## src/rtl/inst_fetch_if.sv

```systemverilog
// Fetch-stage bundle: instruction-memory read port, execute/decode controls,
// and the IF/ID pipeline register outputs.
interface inst_fetch_if #(
  parameter int PC_WIDTH   = 10,
  parameter int INST_WIDTH = 16
);
  logic [PC_WIDTH-1:0]   imem_addr;
  logic                  imem_rd_en;
  logic [INST_WIDTH-1:0] imem_rdata;
  logic                  stall;
  logic                  redirect;
  logic [PC_WIDTH-1:0]   redirect_pc;
  logic [INST_WIDTH-1:0] id_inst;
  logic [PC_WIDTH-1:0]   id_pc;
  logic                  id_valid;
  logic                  halted;

  modport master (
    output imem_addr, imem_rd_en, id_inst, id_pc, id_valid, halted,
    input  imem_rdata, stall, redirect, redirect_pc
  );

  modport slave (
    input  imem_addr, imem_rd_en, id_inst, id_pc, id_valid, halted,
    output imem_rdata, stall, redirect, redirect_pc
  );
endinterface

```

## src/rtl/inst_fetch.sv

```systemverilog
// Instruction-fetch stage: owns the PC, reads synchronous instruction memory,
// loads IF/ID, and handles stall, redirect and OP_HALT.
module inst_fetch #(
  parameter int PC_WIDTH     = 10,
  parameter int INST_WIDTH   = 16,
  parameter int OPCODE_WIDTH = 7,
  parameter int HALT_OPCODE  = 127
) (
  input  logic        clk,
  input  logic        rst_n,
  inst_fetch_if.master bus
);

  logic [PC_WIDTH-1:0]   pc_q;
  logic [PC_WIDTH-1:0]   f_pc_q;
  logic                  f_valid_q;
  logic [INST_WIDTH-1:0] id_inst_q;
  logic [PC_WIDTH-1:0]   id_pc_q;
  logic                  id_valid_q;
  logic                  halted_q;

  logic advance;
  logic halt_hit;

  assign advance  = !bus.redirect && !bus.stall && !halted_q;
  assign halt_hit = f_valid_q &&
                    (bus.imem_rdata[INST_WIDTH-1 -: OPCODE_WIDTH] == OPCODE_WIDTH'(HALT_OPCODE));

  // A read is issued exactly when the PC advances, so a stalled in-flight
  // read keeps its data on imem_rdata.
  assign bus.imem_rd_en = advance;
  assign bus.imem_addr  = pc_q;
  assign bus.id_inst    = id_inst_q;
  assign bus.id_pc      = id_pc_q;
  assign bus.id_valid   = id_valid_q;
  assign bus.halted     = halted_q;

  // NOTE: sequential state uses non-blocking assignments so every register
  // samples pre-edge values, regardless of statement order.
  // NOTE: every register here is control/pipeline state and gets an async
  // reset value; there is no memory array in this block.
  always_ff @(posedge clk or negedge rst_n) begin
    if (!rst_n) begin
      pc_q       <= '0;
      f_pc_q     <= '0;
      f_valid_q  <= 1'b0;
      id_inst_q  <= '0;
      id_pc_q    <= '0;
      id_valid_q <= 1'b0;
      halted_q   <= 1'b0;
    end else if (bus.redirect) begin
      // Redirect beats stall and halt: everything in flight is wrong-path.
      pc_q       <= bus.redirect_pc;
      f_valid_q  <= 1'b0;
      id_valid_q <= 1'b0;
      id_inst_q  <= '0;
      halted_q   <= 1'b0;
    end else if (bus.stall) begin
      // hold every register
    end else if (halted_q) begin
      id_valid_q <= 1'b0;
      id_inst_q  <= '0;
    end else begin
      id_valid_q <= f_valid_q;
      id_pc_q    <= f_pc_q;
      id_inst_q  <= f_valid_q ? bus.imem_rdata : '0;
      if (halt_hit) begin
        // HALT still reaches ID; the read issued behind it is dropped and
        // pc_q stays at halt address + 1.
        halted_q  <= 1'b1;
        f_valid_q <= 1'b0;
      end else begin
        pc_q      <= pc_q + PC_WIDTH'(1);
        f_pc_q    <= pc_q;
        f_valid_q <= 1'b1;
      end
    end
  end

endmodule

```

## src/flat_wrapper.sv

```systemverilog
// flat-port wrapper written by rule: the top's interface ports become plain ports
module inst_fetch_flat 
#(
  parameter int PC_WIDTH     = 10,
  parameter int INST_WIDTH   = 16,
  parameter int OPCODE_WIDTH = 7,
  parameter int HALT_OPCODE  = 127
)
  (clk, rst_n, bus_imem_addr, bus_imem_rd_en, bus_id_inst, bus_id_pc, bus_id_valid, bus_halted, bus_imem_rdata, bus_stall, bus_redirect, bus_redirect_pc);
  inst_fetch_if #(.PC_WIDTH(PC_WIDTH), .INST_WIDTH(INST_WIDTH)) bus_i ();
  input  logic clk;
  input  logic rst_n;
  output wire logic [$bits(bus_i.imem_addr)-1:0] bus_imem_addr;
  output wire logic [$bits(bus_i.imem_rd_en)-1:0] bus_imem_rd_en;
  output wire logic [$bits(bus_i.id_inst)-1:0] bus_id_inst;
  output wire logic [$bits(bus_i.id_pc)-1:0] bus_id_pc;
  output wire logic [$bits(bus_i.id_valid)-1:0] bus_id_valid;
  output wire logic [$bits(bus_i.halted)-1:0] bus_halted;
  input wire logic [$bits(bus_i.imem_rdata)-1:0] bus_imem_rdata;
  input wire logic [$bits(bus_i.stall)-1:0] bus_stall;
  input wire logic [$bits(bus_i.redirect)-1:0] bus_redirect;
  input wire logic [$bits(bus_i.redirect_pc)-1:0] bus_redirect_pc;
  assign bus_imem_addr = bus_i.imem_addr;
  assign bus_imem_rd_en = bus_i.imem_rd_en;
  assign bus_id_inst = bus_i.id_inst;
  assign bus_id_pc = bus_i.id_pc;
  assign bus_id_valid = bus_i.id_valid;
  assign bus_halted = bus_i.halted;
  assign bus_i.imem_rdata = bus_imem_rdata;
  assign bus_i.stall = bus_stall;
  assign bus_i.redirect = bus_redirect;
  assign bus_i.redirect_pc = bus_redirect_pc;
  inst_fetch #(.PC_WIDTH(PC_WIDTH), .INST_WIDTH(INST_WIDTH), .OPCODE_WIDTH(OPCODE_WIDTH), .HALT_OPCODE(HALT_OPCODE)) u_core (.clk(clk), .rst_n(rst_n), .bus(bus_i));
endmodule
```

## config.mk

```make
export PLATFORM = ihp-sg13g2
export DESIGN_NAME = inst_fetch_flat
export DESIGN_NICKNAME = d
export VERILOG_FILES = /design/src/rtl/inst_fetch_if.sv /design/src/rtl/inst_fetch.sv /design/src/flat_wrapper.sv
export SDC_FILE = /design/constraint.sdc
export NUM_CORES = 1
export LEC_CHECK = 0
export BUFFER_PORTS_ARGS = -buffer_cell sg13g2_buf_1
export CAP_MARGIN = 10
export CORE_MARGIN = 20
export CORE_UTILIZATION = 46
export DETAILED_ROUTE_END_ITERATION = 6
export PLACE_DENSITY_LB_ADDON = 0.05
export REMOVE_ABC_BUFFERS = 1
export SYNTH_ARGS = -nofsm -noshare
export SYNTH_HDL_FRONTEND = slang
export SYNTH_SLANG_ARGS = --single-unit
```

## constraint.sdc

```tcl
create_clock -name clk -period 0.88 [get_ports clk]
set_input_delay 0.176 -clock clk [delete_from_list [all_inputs] [get_ports clk]]
set_output_delay 0.176 -clock clk [all_outputs]
set_load 0.01 [all_outputs]
```

## ihp-sg13g2_excerpts/config.mk

```make
# Some lines of ihp-sg13g2/config.mk
# The design's config.mk overrides what is set with ?=.
export DONT_USE_CELLS += \
sg13g2_lgcp_1 \
sg13g2_sighold \
sg13g2_slgcp_1 \
sg13g2_dfrbp_2
export IO_PLACER_V ?= Metal2
export IO_PLACER_H ?= Metal3
export MIN_ROUTING_LAYER    ?= Metal2
export MAX_ROUTING_LAYER    ?= Metal5
```

## ihp-sg13g2_excerpts/tech.lef

```lef
# Some lines of ihp-sg13g2/lef/sg13g2_tech.lef
LAYER Metal1
  TYPE ROUTING ;
  DIRECTION HORIZONTAL ;
  PITCH 0.42 ;
  WIDTH 0.16 ;
END Metal1
LAYER Metal2
  TYPE ROUTING ;
  DIRECTION VERTICAL ;
  PITCH 0.48 ;
  WIDTH 0.20 ;
END Metal2
LAYER Metal3
  TYPE ROUTING ;
  DIRECTION HORIZONTAL ;
  PITCH 0.42 ;
  WIDTH 0.20 ;
END Metal3
LAYER Metal4
  TYPE ROUTING ;
  DIRECTION VERTICAL ;
  PITCH 0.48 ;
  WIDTH 0.20 ;
END Metal4
LAYER Metal5
  TYPE ROUTING ;
  DIRECTION HORIZONTAL ;
  PITCH 0.42 ;
  WIDTH 0.20 ;
END Metal5
# Some lines of ihp-sg13g2/lef/sg13g2_stdcell.lef
SITE CoreSite
  CLASS CORE ;
  SIZE 0.48 BY 3.78 ;
END CoreSite
```

## ihp-sg13g2_excerpts/setRC.tcl

```tcl
# Some lines of ihp-sg13g2/setRC.tcl
# Resistance in kohm and capacitance in pF, per um of wire. Final timing uses extracted values instead.
set_layer_rc -layer Metal2 -resistance 2.53519E-03 -capacitance 1.69121E-04
set_layer_rc -layer Metal3 -resistance 1.54329E-03 -capacitance 1.82832E-04
set_layer_rc -layer Metal4 -resistance 6.31424E-04 -capacitance 1.66454E-04
set_layer_rc -layer Metal5 -resistance 6.84051E-04 -capacitance 8.57431E-05
set_wire_rc -signal -resistance 2.07259E-03 -capacitance 1.73072E-04
set_wire_rc -clock -resistance 2.48603E-03 -capacitance 1.44812E-04
```

## ihp-sg13g2_excerpts/cells.lib

```liberty
/* Parts of the Liberty data used for synthesis and timing (excerpt, values as in the source).
   Cells: for some kinds of gate, the type with the most instances after synthesis (run 1). It also
   covers part of the worst setup path after layout (run 1). Some of that path's arcs have their
   delay table, with only the index points near the path's slews and loads. Everything else is left
   out. */
/* ihp-sg13g2/lib/sg13g2_stdcell_typ_1p20V_25C.lib */
library (sg13g2_stdcell_typ_1p20V_25C) {
  delay_model : table_lookup;
  capacitive_load_unit (1,pf);
  leakage_power_unit : "1pW";
  time_unit : "1ns";
  voltage_unit : "1V";
  input_threshold_pct_fall : 50;
  input_threshold_pct_rise : 50;
  nom_temperature : 25;
  nom_voltage : 1.2;
  output_threshold_pct_fall : 50;
  output_threshold_pct_rise : 50;
  slew_lower_threshold_pct_fall : 20;
  slew_lower_threshold_pct_rise : 20;
  slew_upper_threshold_pct_fall : 80;
  slew_upper_threshold_pct_rise : 80;
  operating_conditions (sg13g2_stdcell_typ_1p20V_25C) {
    process : 1;
    temperature : 25;
    voltage : 1.2;
  }
  lu_table_template (TIMING_DELAY_7x7ds1) {
    variable_1 : input_net_transition;
    variable_2 : total_output_net_capacitance;
  }
  cell (sg13g2_a22oi_1) {
    area : 10.8486;
    cell_leakage_power : 138.865;
    pin (Y) {
      direction : "output";
      function : "!((A1*A2)+(B1*B2))";
    }
    pin (A1) {
      direction : "input";
      capacitance : 0.00310361;
      rise_capacitance : 0.00308057;
      fall_capacitance : 0.00312665;
    }
    pin (A2) {
      direction : "input";
      capacitance : 0.00309569;
      rise_capacitance : 0.00314706;
      fall_capacitance : 0.00304433;
    }
    pin (B1) {
      direction : "input";
      capacitance : 0.00303787;
      rise_capacitance : 0.00317505;
      fall_capacitance : 0.0029007;
    }
    pin (B2) {
      direction : "input";
      capacitance : 0.00301539;
      rise_capacitance : 0.00307879;
      fall_capacitance : 0.002952;
    }
  }
  cell (sg13g2_buf_16) {
    area : 45.36;
    pin (X) {
      direction : "output";
      function : "A";
      timing () {
        related_pin : "A";
        timing_sense : positive_unate;
        timing_type : combinational;
        cell_rise (TIMING_DELAY_7x7ds1) {
          index_1 ("0.0186, 0.0966, 0.174");
          index_2 ("0.001, 0.3744");
          values ( \
            "0.0559696, 0.129942", \
            "0.09361, 0.168776", \
            "0.118026, 0.195208" \
          );
        }
      }
    }
    pin (A) {
      direction : "input";
      capacitance : 0.0170499;
      rise_capacitance : 0.0173358;
      fall_capacitance : 0.016764;
    }
  }
  cell (sg13g2_buf_4) {
    area : 14.5152;
    pin (X) {
      direction : "output";
      function : "A";
      timing () {
        related_pin : "A";
        timing_sense : positive_unate;
        timing_type : combinational;
        cell_rise (TIMING_DELAY_7x7ds1) {
          index_1 ("0.0966, 0.174");
          index_2 ("0.001, 0.0936, 0.156");
          values ( \
            "0.112562, 0.189354, 0.233147", \
            "0.142069, 0.221334, 0.264958" \
          );
        }
      }
    }
    pin (A) {
      direction : "input";
      capacitance : 0.00370215;
      rise_capacitance : 0.0038592;
      fall_capacitance : 0.00354511;
    }
  }
  cell (sg13g2_dfrbpq_1) {
    area : 48.9888;
    cell_leakage_power : 510.516;
    pin (Q) {
      direction : "output";
      function : "IQ";
    }
    pin (CLK) {
      direction : "input";
      capacitance : 0.00276968;
      rise_capacitance : 0.00296935;
      fall_capacitance : 0.00253673;
    }
    pin (D) {
      direction : "input";
      capacitance : 0.00141962;
      rise_capacitance : 0.00140953;
      fall_capacitance : 0.00142972;
    }
    pin (RESET_B) {
      direction : "input";
      capacitance : 0.00508666;
      rise_capacitance : 0.00509659;
      fall_capacitance : 0.00507838;
    }
    ff (IQ,IQN) {
      clear : "RESET_B'";
      clocked_on : "CLK";
      next_state : "D";
    }
  }
  cell (sg13g2_dfrbpq_2) {
    area : 50.8032;
    pin (Q) {
      direction : "output";
      function : "IQ";
      timing () {
        related_pin : "CLK";
        timing_sense : non_unate;
        timing_type : rising_edge;
        cell_rise (TIMING_DELAY_7x7ds1) {
          index_1 ("0.0186, 0.0966, 0.174");
          index_2 ("0.001, 0.0468");
          values ( \
            "0.167479, 0.239245", \
            "0.205028, 0.276785", \
            "0.230715, 0.302456" \
          );
        }
      }
    }
    pin (CLK) {
      direction : "input";
      capacitance : 0.00277906;
      rise_capacitance : 0.00297907;
      fall_capacitance : 0.00254571;
    }
    pin (D) {
      direction : "input";
      capacitance : 0.00142328;
      rise_capacitance : 0.00141333;
      fall_capacitance : 0.00143324;
    }
    pin (RESET_B) {
      direction : "input";
      capacitance : 0.00513072;
      rise_capacitance : 0.00514108;
      fall_capacitance : 0.00512209;
    }
    ff (IQ,IQN) {
      clear : "RESET_B'";
      clocked_on : "CLK";
      next_state : "D";
    }
  }
  cell (sg13g2_inv_1) {
    area : 5.4432;
    cell_leakage_power : 63.0032;
    pin (Y) {
      direction : "output";
      function : "!(A)";
    }
    pin (A) {
      direction : "input";
      capacitance : 0.00286745;
      rise_capacitance : 0.0029192;
      fall_capacitance : 0.00281571;
    }
  }
  cell (sg13g2_mux2_1) {
    area : 18.144;
    cell_leakage_power : 246.339;
    pin (X) {
      direction : "output";
      function : "(!S*A0)+(S*A1)";
    }
    pin (A0) {
      direction : "input";
      capacitance : 0.00278055;
      rise_capacitance : 0.00282301;
      fall_capacitance : 0.00273808;
    }
    pin (A1) {
      direction : "input";
      capacitance : 0.00288461;
      rise_capacitance : 0.0029269;
      fall_capacitance : 0.00284232;
    }
    pin (S) {
      direction : "input";
      capacitance : 0.00505031;
      rise_capacitance : 0.00509659;
      fall_capacitance : 0.00500403;
    }
  }
  cell (sg13g2_nand4_1) {
    area : 10.8864;
    pin (Y) {
      direction : "output";
      function : "!(A*B*C*D)";
      timing () {
        related_pin : "A";
        timing_sense : negative_unate;
        timing_type : combinational;
        cell_fall (TIMING_DELAY_7x7ds1) {
          index_1 ("0.0186, 0.0966");
          index_2 ("0.001, 0.0234");
          values ( \
            "0.0571422, 0.23621", \
            "0.0832838, 0.269501" \
          );
        }
      }
    }
    pin (A) {
      direction : "input";
      capacitance : 0.00287103;
      rise_capacitance : 0.00290247;
      fall_capacitance : 0.00283958;
    }
    pin (B) {
      direction : "input";
      capacitance : 0.00301034;
      rise_capacitance : 0.00310698;
      fall_capacitance : 0.00291369;
    }
    pin (C) {
      direction : "input";
      capacitance : 0.00302907;
      rise_capacitance : 0.00313842;
      fall_capacitance : 0.00291972;
    }
    pin (D) {
      direction : "input";
      capacitance : 0.00299934;
      rise_capacitance : 0.00312127;
      fall_capacitance : 0.00287742;
    }
  }
  cell (sg13g2_o21ai_1) {
    area : 9.072;
    cell_leakage_power : 126.64;
    pin (Y) {
      direction : "output";
      function : "!((A1+A2)*B1)";
      timing () {
        related_pin : "A1";
        timing_sense : negative_unate;
        timing_type : combinational;
        cell_rise (TIMING_DELAY_7x7ds1) {
          index_1 ("0.0186, 0.0966, 0.174");
          index_2 ("0.001, 0.0234");
          values ( \
            "0.0668415, 0.223627", \
            "0.0953483, 0.256032", \
            "0.113884, 0.283765" \
          );
        }
      }
      timing () {
        related_pin : "A2";
        timing_sense : negative_unate;
        timing_type : combinational;
        cell_rise (TIMING_DELAY_7x7ds1) {
          index_1 ("0.0186, 0.0966");
          index_2 ("0.001, 0.0234, 0.039");
          values ( \
            "0.0584838, 0.216364, 0.323736", \
            "0.0878974, 0.251992, 0.359716" \
          );
        }
      }
    }
    pin (A1) {
      direction : "input";
      capacitance : 0.00337155;
      rise_capacitance : 0.00346418;
      fall_capacitance : 0.00327892;
    }
    pin (A2) {
      direction : "input";
      capacitance : 0.0033406;
      rise_capacitance : 0.00352754;
      fall_capacitance : 0.00315366;
    }
    pin (B1) {
      direction : "input";
      capacitance : 0.00320963;
      rise_capacitance : 0.00329962;
      fall_capacitance : 0.00311964;
    }
  }
  cell (sg13g2_xnor2_1) {
    area : 14.5152;
    pin (Y) {
      direction : "output";
      function : "!(A^B)";
      timing () {
        related_pin : "B";
        timing_sense : non_unate;
        timing_type : combinational;
        cell_fall (TIMING_DELAY_7x7ds1) {
          index_1 ("0.0186, 0.0966");
          index_2 ("0.001, 0.0234, 0.039");
          values ( \
            "0.0417193, 0.137047, 0.201079", \
            "0.0675306, 0.173567, 0.238452" \
          );
        }
      }
    }
    pin (A) {
      direction : "input";
      capacitance : 0.00562179;
      rise_capacitance : 0.00565498;
      fall_capacitance : 0.0055886;
    }
    pin (B) {
      direction : "input";
      capacitance : 0.00508831;
      rise_capacitance : 0.00510961;
      fall_capacitance : 0.00506701;
    }
  }
}
```

Use of the excerpt's cells after synthesis (run 1)
Cells by type: dfrbpq_1 (count 49, area of all instances 2400.5 sq um); mux2_1 (count 19, area of all instances 344.7 sq um); inv_1 (count 18, area of all instances 98.0 sq um); a22oi_1 (count 16, area of all instances 173.6 sq um); o21ai_1 (count 14, area of all instances 127.0 sq um); nand4_1 (count 4, area of all instances 43.5 sq um); buf_4 (count 1, area of all instances 14.5 sq um); xnor2_1 (count 1, area of all instances 14.5 sq um); other types (12) (count 65, area of all instances 620.5 sq um); all cells (count 187, area of all instances 3836.9 sq um).

Slew, load and delay along the final worst setup path (run 1)
With extracted wires. A load is pins plus wire; the timer also models wire resistance, so a delay can differ from the table's value at that load.

Path type: flip-flop to flip-flop. Launch clock arrival: 0.2288 ns.

Arcs: dfrbpq_2 (pins CLK->Q, edges rise->rise, input wire delay 0.0000 ns, input slew 0.0465 ns, fanout 2, load capacitance 0.0106 pF, cell delay 0.1960 ns, output arrival 0.4248 ns); nand4_1 (pins A->Y, edges rise->fall, input wire delay 0.0002 ns, input slew 0.0358 ns, fanout 2, load capacitance 0.0079 pF, cell delay 0.1185 ns, output arrival 0.5434 ns); o21ai_1 (pins A1->Y, edges fall->rise, input wire delay 0.0001 ns, input slew 0.1200 ns, fanout 1, load capacitance 0.0061 pF, cell delay 0.1380 ns, output arrival 0.6815 ns); buf_4 (pins A->X, edges rise->rise, input wire delay 0.0001 ns, input slew 0.1057 ns, fanout 4, load capacitance 0.0546 pF, cell delay 0.1601 ns, output arrival 0.8416 ns); buf_16 (pins A->X, edges rise->rise, input wire delay 0.0007 ns, input slew 0.0708 ns, fanout 8, load capacitance 0.0478 pF, cell delay 0.0904 ns, output arrival 0.9327 ns); xnor2_1 (pins B->Y, edges rise->fall, input wire delay 0.0006 ns, input slew 0.0275 ns, fanout 1, load capacitance 0.0038 pF, cell delay 0.0565 ns, output arrival 0.9899 ns); o21ai_1 (pins A2->Y, edges fall->rise, input wire delay 0.0000 ns, input slew 0.0492 ns, fanout 1, load capacitance 0.0016 pF, cell delay 0.0744 ns, output arrival 1.0642 ns).

Arrival time: 1.0643 ns. Data required time: 0.9878 ns. Path slack: -0.0764 ns.

==> flow_metrics.tcl, run 1 <==
set metrics [dict create \
    final-max-slew-violation-count 0 \
    ys_types 20 \
    fmax_mhz 1050 \
    gp_congestion 0.534 \
    post_drt_wl_per_cell_microns 24.1 \
    fin_ws_ps -76.4 \
    grt_pass1_wl_microns 11800 \
    fanout_violations 0 \
    metal2Wirelength_microns 4340 \
    clk_pin_slew_ps 50 \
    grt-ovfl-total 0 \
    hold_viol 0 \
    synth_area_leaders "dfrbpq_1 (63%), mux2_1 (9.0%), a22oi_1 (4.5%), or4_1 (3.4%), o21ai_1 (3.3%)" \
    grt_start_max_net_pins 9 \
    yosysWarningCount 1 \
    clock_path_buffers 2 \
    timing.final.crit_period_ps 956 \
    wl_microns 7690 \
    area_delta_synth_final_pct 35.7 \
    crit_arrival_ps 1060 \
    hold_path.class "in2reg" \
    dr_wl_metal4_microns 62 \
    finalCoreUtilization_pct 66.0 \
    path_class "reg2reg" \
    firstDrtPassIters 4 \
    htree_num_levels 3 \
    vias 1716 \
    hold_buffers 0 \
    clkLatencyLatePin_ps 230 \
    cts_made_buffers 9 \
    setup_violations 38 \
    antenna_found_initial 0 \
    rsz0062_at_grt "true" \
    vdd_drop_max_uv 4770 \
    cts-root-buf "buf_4" \
    ys_seq_elements 49 \
    hpwl_microns 6020 \
    drc 0 \
    status "finished, violations left" \
    relSlewSlack_pct 94.6 \
    core_sq_um 7890 \
    row_count 23 \
    synth_area_leader_cell "dfrbpq_1" \
    io_pins 69 \
    worstPathMaxFanout 8 \
    cts.sinks 49 \
    synth_seq_area_share_pct 62.6 \
    tritoncts "done" \
    slowest_delay_ps 200 \
    fillCellCount 400 \
    mostFrequentLayoutCells "buf_1 (88), dfrbpq_1 (47), inv_1 (25)" \
    port_buffers 68 \
    die_w_microns 131 \
    highest_layer "Metal4" \
    endpoint_kind "flop" \
    n_antenna_cell 0 \
    metal3_length_microns 3300 \
    netlist_area_sq_um 3840 \
    cap_violations 0 \
    vias_per_cell 5.38 \
    fin_crit_sh_pct 109 \
    synth.avg_cell_area_sq_um 20.5 \
    worst_pin_slew_ps 135 \
    slowest_stage "dfrbpq_2" \
    syn_inst 187 \
    cp.required_ps 990 \
    final_common_cell "buf_1" \
    ant_nets 0 \
    fin_skew_ps 3.92 \
    drtIter0Drc 61 \
    grt.total_usage_pct 6.23 \
    p_leak_nw 203 \
    failed_checks "negative setup slack" \
    fin_nets 344 \
    cp_cell_sequence "nand4_1 -> o21ai_1 -> buf_4 -> buf_16 -> xnor2_1 -> o21ai_1" \
    synth_top_cell_area_share_pct 62.6 \
    die_h_microns 131 \
    start_util_pct 48.7 \
    dieArea_sq_um 17200 \
    path_common_cell "o21ai_1" \
    whs_ps 102 \
    grt_pass1_vias 1812 \
    drive_gt1_share_pct 16.9 \
    power.density_nw_per_um2 983 \
    tap_cells 0 \
    crit_path_start_kind "flop" \
]
## critical path, delay by kind of cell (launching register included)
kind / cells / cell delay (ps)
flip-flops: 1 / 200
AO/OA/AOI/OAI: 2 / 210
XOR/XNOR: 1 / 60
AND/OR/NAND/NOR: 1 / 120
buffers and inverters: 2 / 250
## power breakdown
group	switching, W	internal [W]	total [W]
combinational	0.000315	0.000398	0.000713
sequential	0.000101	0.00341	0.00351
clock	0.000492	0.000401	0.000893
## final cells by class
cell class                      count  area (sq um)  area share (%)
Multi-Input combinational cell    109          1250            24.0
Sequential cell                    49          2400            46.2
Inverter                           18          98.0            1.88
Clock buffer                        9           131            2.51
Clock inverter                      7          38.1           0.732
Timing Repair Buffer              127          1280            24.7
## metrics by stage
stage,setup WS (ps),std cells,setup TNS (ps),total power (W),area (sq um)
final,-76.4,319,-1710,0.00512,5210
after detailed placement,-154,296,-4290,0.00421,4810
after global routing,-150,319,-4620,0.00533,5210
after floorplan,-440,176,-13990,0.00383,3740
after CTS,-118,317,-1540,0.00514,5090
after global placement,-142,296,-3860,0.00420,4810
## registers in the layout (all words and copies together), names as in the netlist
signal                count
u_core.f_pc_q            10
u_core.f_valid_q          1
u_core.bus.id_inst       16
u_core.bus.imem_addr     10
u_core.bus.id_pc         10
u_core.bus.id_valid       1
u_core.bus.halted         1
## worst paths after layout
check / from / endpoint / slack [ps] / depth (start not counted)
worst max-delay path: u_core.f_valid_q / u_core.bus.imem_addr[0] / -80 / 6
worst min-delay path: bus_redirect_pc[0] / u_core.bus.imem_addr[0] / 100 / 3
worst max register to register: u_core.f_valid_q / u_core.bus.imem_addr[0] / -80 / 6
worst min register to register: u_core.f_pc_q[0] / u_core.f_pc_q[0] / 290 / 2
max in group asynchronous: rst_n / u_core.bus.id_inst[1] / 420 / 3
min in group asynchronous: rst_n / u_core.bus.imem_addr[7] / 230 / 2
## repair_timing
item / CTS / global route
cloned: 0 / 0
setup endpoints to repair: 24 / 55
resized for setup: 11 / 18
setup buffers: 5 / 2
pin swaps: 21 / 19
## kinds of logic after synthesis
group           Yosys count  synth area share (%)
flops                    49                  62.6
mux                      19                  8.98
simple gates             56                  14.3
xor+xnor                  1                 0.378
compound gates           33                  8.64
buf+inv                  29                  5.11
## synthesized netlist by cell type (all sizes together)
| cell type | count |
|---|---|
| nand3 | 12 |
| nand2 | 14 |
| and2 | 4 |
| nor3 | 1 |
| and4 | 1 |
| inv | 18 |
| nor2b | 10 |
| or4 | 9 |
| o21ai | 14 |
| nor2 | 1 |
| a21oi | 2 |
| buf | 11 |
| a21o | 1 |
| mux2 | 19 |
| xnor2 | 1 |
| dfrbpq | 49 |
| a22oi | 16 |
| nand4 | 4 |
## metal layers
metal,vias up,global-route usage [%]
Metal1,953,-
Metal4,0,0
Metal5,-,0
Metal3,14,10.0
Metal2,749,15.6
(Power assumes the default switching activity.)
==> run 2: changes to the inputs <==
--- a/config.mk
+++ b/config.mk
@@ -9,6 +9,7 @@
 export CAP_MARGIN = 10
 export CORE_MARGIN = 20
 export CORE_UTILIZATION = 46
+export CTS_BUF_LIST = sg13g2_buf_8 sg13g2_buf_16
 export DETAILED_ROUTE_END_ITERATION = 6
 export PLACE_DENSITY_LB_ADDON = 0.05
 export REMOVE_ABC_BUFFERS = 1
==> flow_metrics.tcl, run 2 (synthesis gave the netlist of run 1 again) <==
set metrics [dict create \
    status "finished, violations left" \
    failed_checks "negative setup slack" \
    largest_reg_flops 16 \
    relSlewSlack_pct 94.7 \
    drive_gt1_share_pct 13.6 \
    antenna_found_initial 0 \
    vdd_drop_max_uv 7450 \
    crit_arrival_ps 1010 \
    mostFrequentLayoutCells "buf_1 (95), dfrbpq_1 (47), inv_1 (25)" \
    start_util_pct 48.7 \
    drc 0 \
    fanout_violations 0 \
    fin_cells 316 \
    cap_violations 0 \
    slowest_stage "dfrbpq_2" \
    row_count 23 \
    dr_wl_metal4_microns 22 \
    metal3_length_microns 3300 \
    endpoint_kind "flop" \
    dieArea_sq_um 17200 \
    grt_start_max_net_pins 9 \
    gp_congestion 0.534 \
    cts-root-buf "buf_8" \
    vias_per_cell 5.41 \
    worst_pin_slew_ps 133 \
    highest_layer "Metal4" \
    fin_crit_sh_pct 109 \
    clkLatencyLatePin_ps 170 \
    min_path_cells 3 \
    fmax_mhz 1040 \
    fin_nets 341 \
    slowest_delay_ps 190 \
    tritoncts "done" \
    reg2reg_depth 6 \
    cts.sinks 49 \
    hpwl_microns 6020 \
    cp.required_ps 930 \
    vias 1708 \
    port_buffers 68 \
    tap_cells 0 \
    area_delta_synth_final_pct 35.1 \
    reg2reg_from "u_core.f_valid_q" \
    htree_num_levels 3 \
    cts_made_buffers 9 \
    hp-start "bus_redirect_pc[0]" \
    firstDrtPassIters 4 \
    path_class "reg2reg" \
    fin_skew_ps 2.07 \
    final-max-slew-violation-count 0 \
    hold_viol 0 \
    die_w_microns 131 \
    r2r-end "u_core.bus.imem_addr[6]" \
    timing.final.crit_period_ps 960 \
    post_drt_wl_per_cell_microns 23.9 \
    io_pins 69 \
    cp_cell_sequence "nand4_1 -> o21ai_1 -> buf_2 -> buf_2 -> or4_1 -> nand3_1" \
    final_common_cell "buf_1" \
    grt-ovfl-total 0 \
    clk_pin_slew_ps 30 \
    n_antenna_cell 0 \
    setup_violations 22 \
    reg2reg_slack_ps -80 \
    worstPathMaxFanout 5 \
    path_common_cell "buf_2" \
    fin_ws_ps -80.4 \
    holdPathEnd "u_core.bus.imem_addr[0]" \
    grt_pass1_vias 1804 \
    metal2Wirelength_microns 4220 \
    power.density_nw_per_um2 1070 \
    hold_path.class "in2reg" \
    p_leak_nw 203 \
    clock_path_buffers 2 \
    wl_microns 7540 \
    grt.total_usage_pct 6.12 \
    drtIter0Drc 64 \
    whs_ps 163 \
    ant_nets 0 \
    dp_cells 296 \
    die_h_microns 131 \
    rsz0062_at_grt "true" \
    core_sq_um 7890 \
    grt_pass1_wl_microns 11600 \
    crit_path_start_kind "flop" \
]
-- run 2: worst max-delay path by stage --
stage / start / end / slack [ps] / cells after the start
floorplan: u_core.bus.halted / u_core.f_pc_q[1] / -440 / 3
global placement: bus_imem_rdata[11] / u_core.f_pc_q[6] / -140 / 5
detailed placement: bus_imem_rdata[11] / u_core.f_pc_q[9] / -150 / 5
CTS: u_core.f_valid_q / u_core.bus.imem_addr[9] / -70 / 6
global route: u_core.f_valid_q / u_core.bus.imem_addr[5] / -130 / 6
finish: u_core.f_valid_q / u_core.bus.imem_addr[6] / -80 / 6
-- run 2: stage by stage --
stage | utilization [%] | area [sq um] | total power [W] | worst slack, ps | setup TNS (ps)
3_5_place_dp | 61.0 | 4810 | 0.00421 | -154 | -4290
6_report | 65.7 | 5180 | 0.00554 | -80.4 | -890
5_1_grt | 65.7 | 5180 | 0.00575 | -125 | -2000
4_1_cts | 65.5 | 5170 | 0.00559 | -68.7 | -873
3_3_place_gp | 61.0 | 4810 | 0.00420 | -142 | -3860
2_1_floorplan | - | 3740 | 0.00383 | -440 | -13990
-- run 2: worst max-delay path: cells and delay by family (launching register included) --
| kind | cells | cell delay (ps) |
|---|---|---|
| simple gates | 3 | 280 |
| compound gates | 1 | 120 |
| flops | 1 | 190 |
| buf+inv | 2 | 250 |
-- run 2: metal layers --
layer	GRT usage (%)	vias to the layer above
Metal1	-	949
Metal2	15.4	751
Metal3	9.74	8
Metal4	0	0
Metal5	0	-
-- run 2: what timing repair did --
item                                    CTS  global route
gates resized for setup                   9             3
endpoints found under the setup margin   23            48
hold buffers                              0             0
setup buffers                             4             0
cloned                                    0             0
pin swaps                                10            22
-- run 2: final cells by class --
cell class | count | area, sq um
fill | 402 | 2700
clock inverter | 7 | 38.1
clock buffer | 9 | 212
inverter | 18 | 98.0
timing repair buffer | 124 | 1180
sequential | 49 | 2400
multi-input combinational | 109 | 1250
-- run 2: report_power, final --
| part | internal, W | switching [W] |
|---|---|---|
| sequential | 0.00342 | 0.000101 |
| combinational | 0.000369 | 0.000312 |
| clock | 0.000776 | 0.000559 |
| total | 0.00457 | 0.000971 |
==> run 3: changes to the inputs <==
--- a/config.mk
+++ b/config.mk
@@ -6,12 +6,12 @@
 export NUM_CORES = 1
 export LEC_CHECK = 0
 export BUFFER_PORTS_ARGS = -buffer_cell sg13g2_buf_1
-export CAP_MARGIN = 10
 export CORE_MARGIN = 20
-export CORE_UTILIZATION = 46
+export CORE_UTILIZATION = 31
 export CTS_BUF_LIST = sg13g2_buf_8 sg13g2_buf_16
 export DETAILED_ROUTE_END_ITERATION = 6
 export PLACE_DENSITY_LB_ADDON = 0.05
+export RECOVER_POWER = 25
 export REMOVE_ABC_BUFFERS = 1
 export SYNTH_ARGS = -nofsm -noshare
 export SYNTH_HDL_FRONTEND = slang
==> flow_metrics.tcl, run 3 (synthesis gave the netlist of run 1 again) <==
set metrics [dict create \
    status "finished, violations left" \
    failed_checks "negative setup slack" \
    grt_pass1_wl_microns 12200 \
    cp.required_ps 940 \
    hold_buffers 0 \
    largest_reg_flops 16 \
    ant_nets 0 \
    fin_cells 318 \
    clk_pin_slew_ps 30 \
    drive_gt1_share_pct 11.6 \
    power_w 0.00551 \
    fin_skew_ps 3.51 \
    fanout_violations 0 \
    final-max-slew-violation-count 0 \
    dp_cells 295 \
    clkLatencyLatePin_ps 170 \
    post_drt_wl_per_cell_microns 25.1 \
    hold_viol 0 \
    relSlewSlack_pct 91.3 \
    cts.sinks 49 \
    endpoint_kind "flop" \
    cts-root-buf "buf_8" \
    start_util_pct 32.7 \
    tritoncts "done" \
    firstDrtPassIters 4 \
    tap_cells 0 \
    gp_congestion 0.552 \
    die_w_microns 151 \
    grt.total_usage_pct 4.83 \
    final_common_cell "buf_1" \
    hpwl_microns 6460 \
    finalCoreUtilization_pct 43.5 \
    htree_num_levels 3 \
    timing.final.crit_period_ps 940 \
    wl_microns 7990 \
    p_leak_nw 445 \
    clock_path_buffers 2 \
    fmax_mhz 1060 \
    cts_made_buffers 9 \
    setup_violations 20 \
    row_count 28 \
    path_class "reg2reg" \
    mostFrequentLayoutCells "buf_1 (101), dfrbpq_1 (48), inv_1 (25)" \
    cap_violations 0 \
    worst_pin_slew_ps 219 \
    grt_start_max_net_pins 9 \
    drtIter0Drc 45 \
    antenna_found_initial 0 \
    fin_nets 343 \
    power.density_nw_per_um2 1080 \
    fin_ws_ps -60.3 \
    hold_path.class "in2reg" \
    n_antenna_cell 0 \
    rsz0062_at_grt "true" \
    grt-ovfl-total 0 \
    dieArea_sq_um 22900 \
    vdd_drop_max_uv 10500 \
    crit_path_start_kind "flop" \
    io_pins 69 \
    vias_per_cell 5.48 \
    fin_crit_sh_pct 107 \
    core_sq_um 11700 \
    grt_pass1_vias 1858 \
    crit_arrival_ps 1000 \
    whs_ps 161 \
    drc 0 \
    vias 1743 \
    die_h_microns 151 \
    worstPathMaxFanout 8 \
    area_delta_synth_final_pct 33.1 \
    port_buffers 68 \
]
[run 3: path summary, 6_finish.rpt]
kind / from / end / slack (ps) / depth (start not counted)
max: u_core.f_valid_q / u_core.bus.imem_addr[0] / -60 / 6
min: bus_redirect_pc[0] / u_core.bus.imem_addr[0] / 160 / 3
max reg2reg: u_core.f_valid_q / u_core.bus.imem_addr[0] / -60 / 6
min reg2reg: u_core.f_pc_q[0] / u_core.f_pc_q[0] / 280 / 2
max in group asynchronous: rst_n / u_core.bus.id_inst[3] / 230 / 3
min in group asynchronous: rst_n / u_core.f_pc_q[4] / 400 / 2
[run 3: area by class of cell]
type | instances | area (sq um)
fill | 712 | 6630
sequential | 49 | 2400
multi-input combinational | 109 | 1240
timing repair buffer | 126 | 1120
clock buffer | 9 | 212
inverter | 18 | 98.0
clock inverter | 7 | 38.1
[run 3: per-stage QoR]
stage	TNS (ps)	instance area (sq um)	setup slack [ps]
after floorplan	-13990	3740	-440
after global placement	-5830	4800	-183
after detailed placement	-5320	4800	-206
after CTS	-1140	5110	-70.8
after global routing	-2700	5110	-145
final	-652	5110	-60.3
[run 3: where the power goes]
part           total (W)  switching (W)  internal (W)
registers        0.00352      0.0000959       0.00342
logic           0.000659       0.000308      0.000351
clock network    0.00134       0.000560      0.000776
total            0.00551       0.000964       0.00455
[run 3: layer usage]
metal   wire length, microns  track usage, %  part of all wire, %  up-vias
Metal5                     0               0                    0        -
Metal4                    52               0                 0.65        0
Metal3                  3610            7.71                   45       15
Metal2                  4330            12.1                   54      776
Metal1                     -               -                    -      952
[run 3: worst max-delay path: stages, from the launching register on]
cell      delay, ps
dfrbpq_1        180
nand4_1         120
o21ai_1         130
buf_4           160
buf_8            90
xnor2_1          80
o21ai_1          60
[run 3: repair_timing]
item                                    4_1_cts  5_1_grt
setup buffers                                 2        5
endpoints found under the setup margin       23       45
gates resized for setup                       7        3
pin swaps                                    15        7
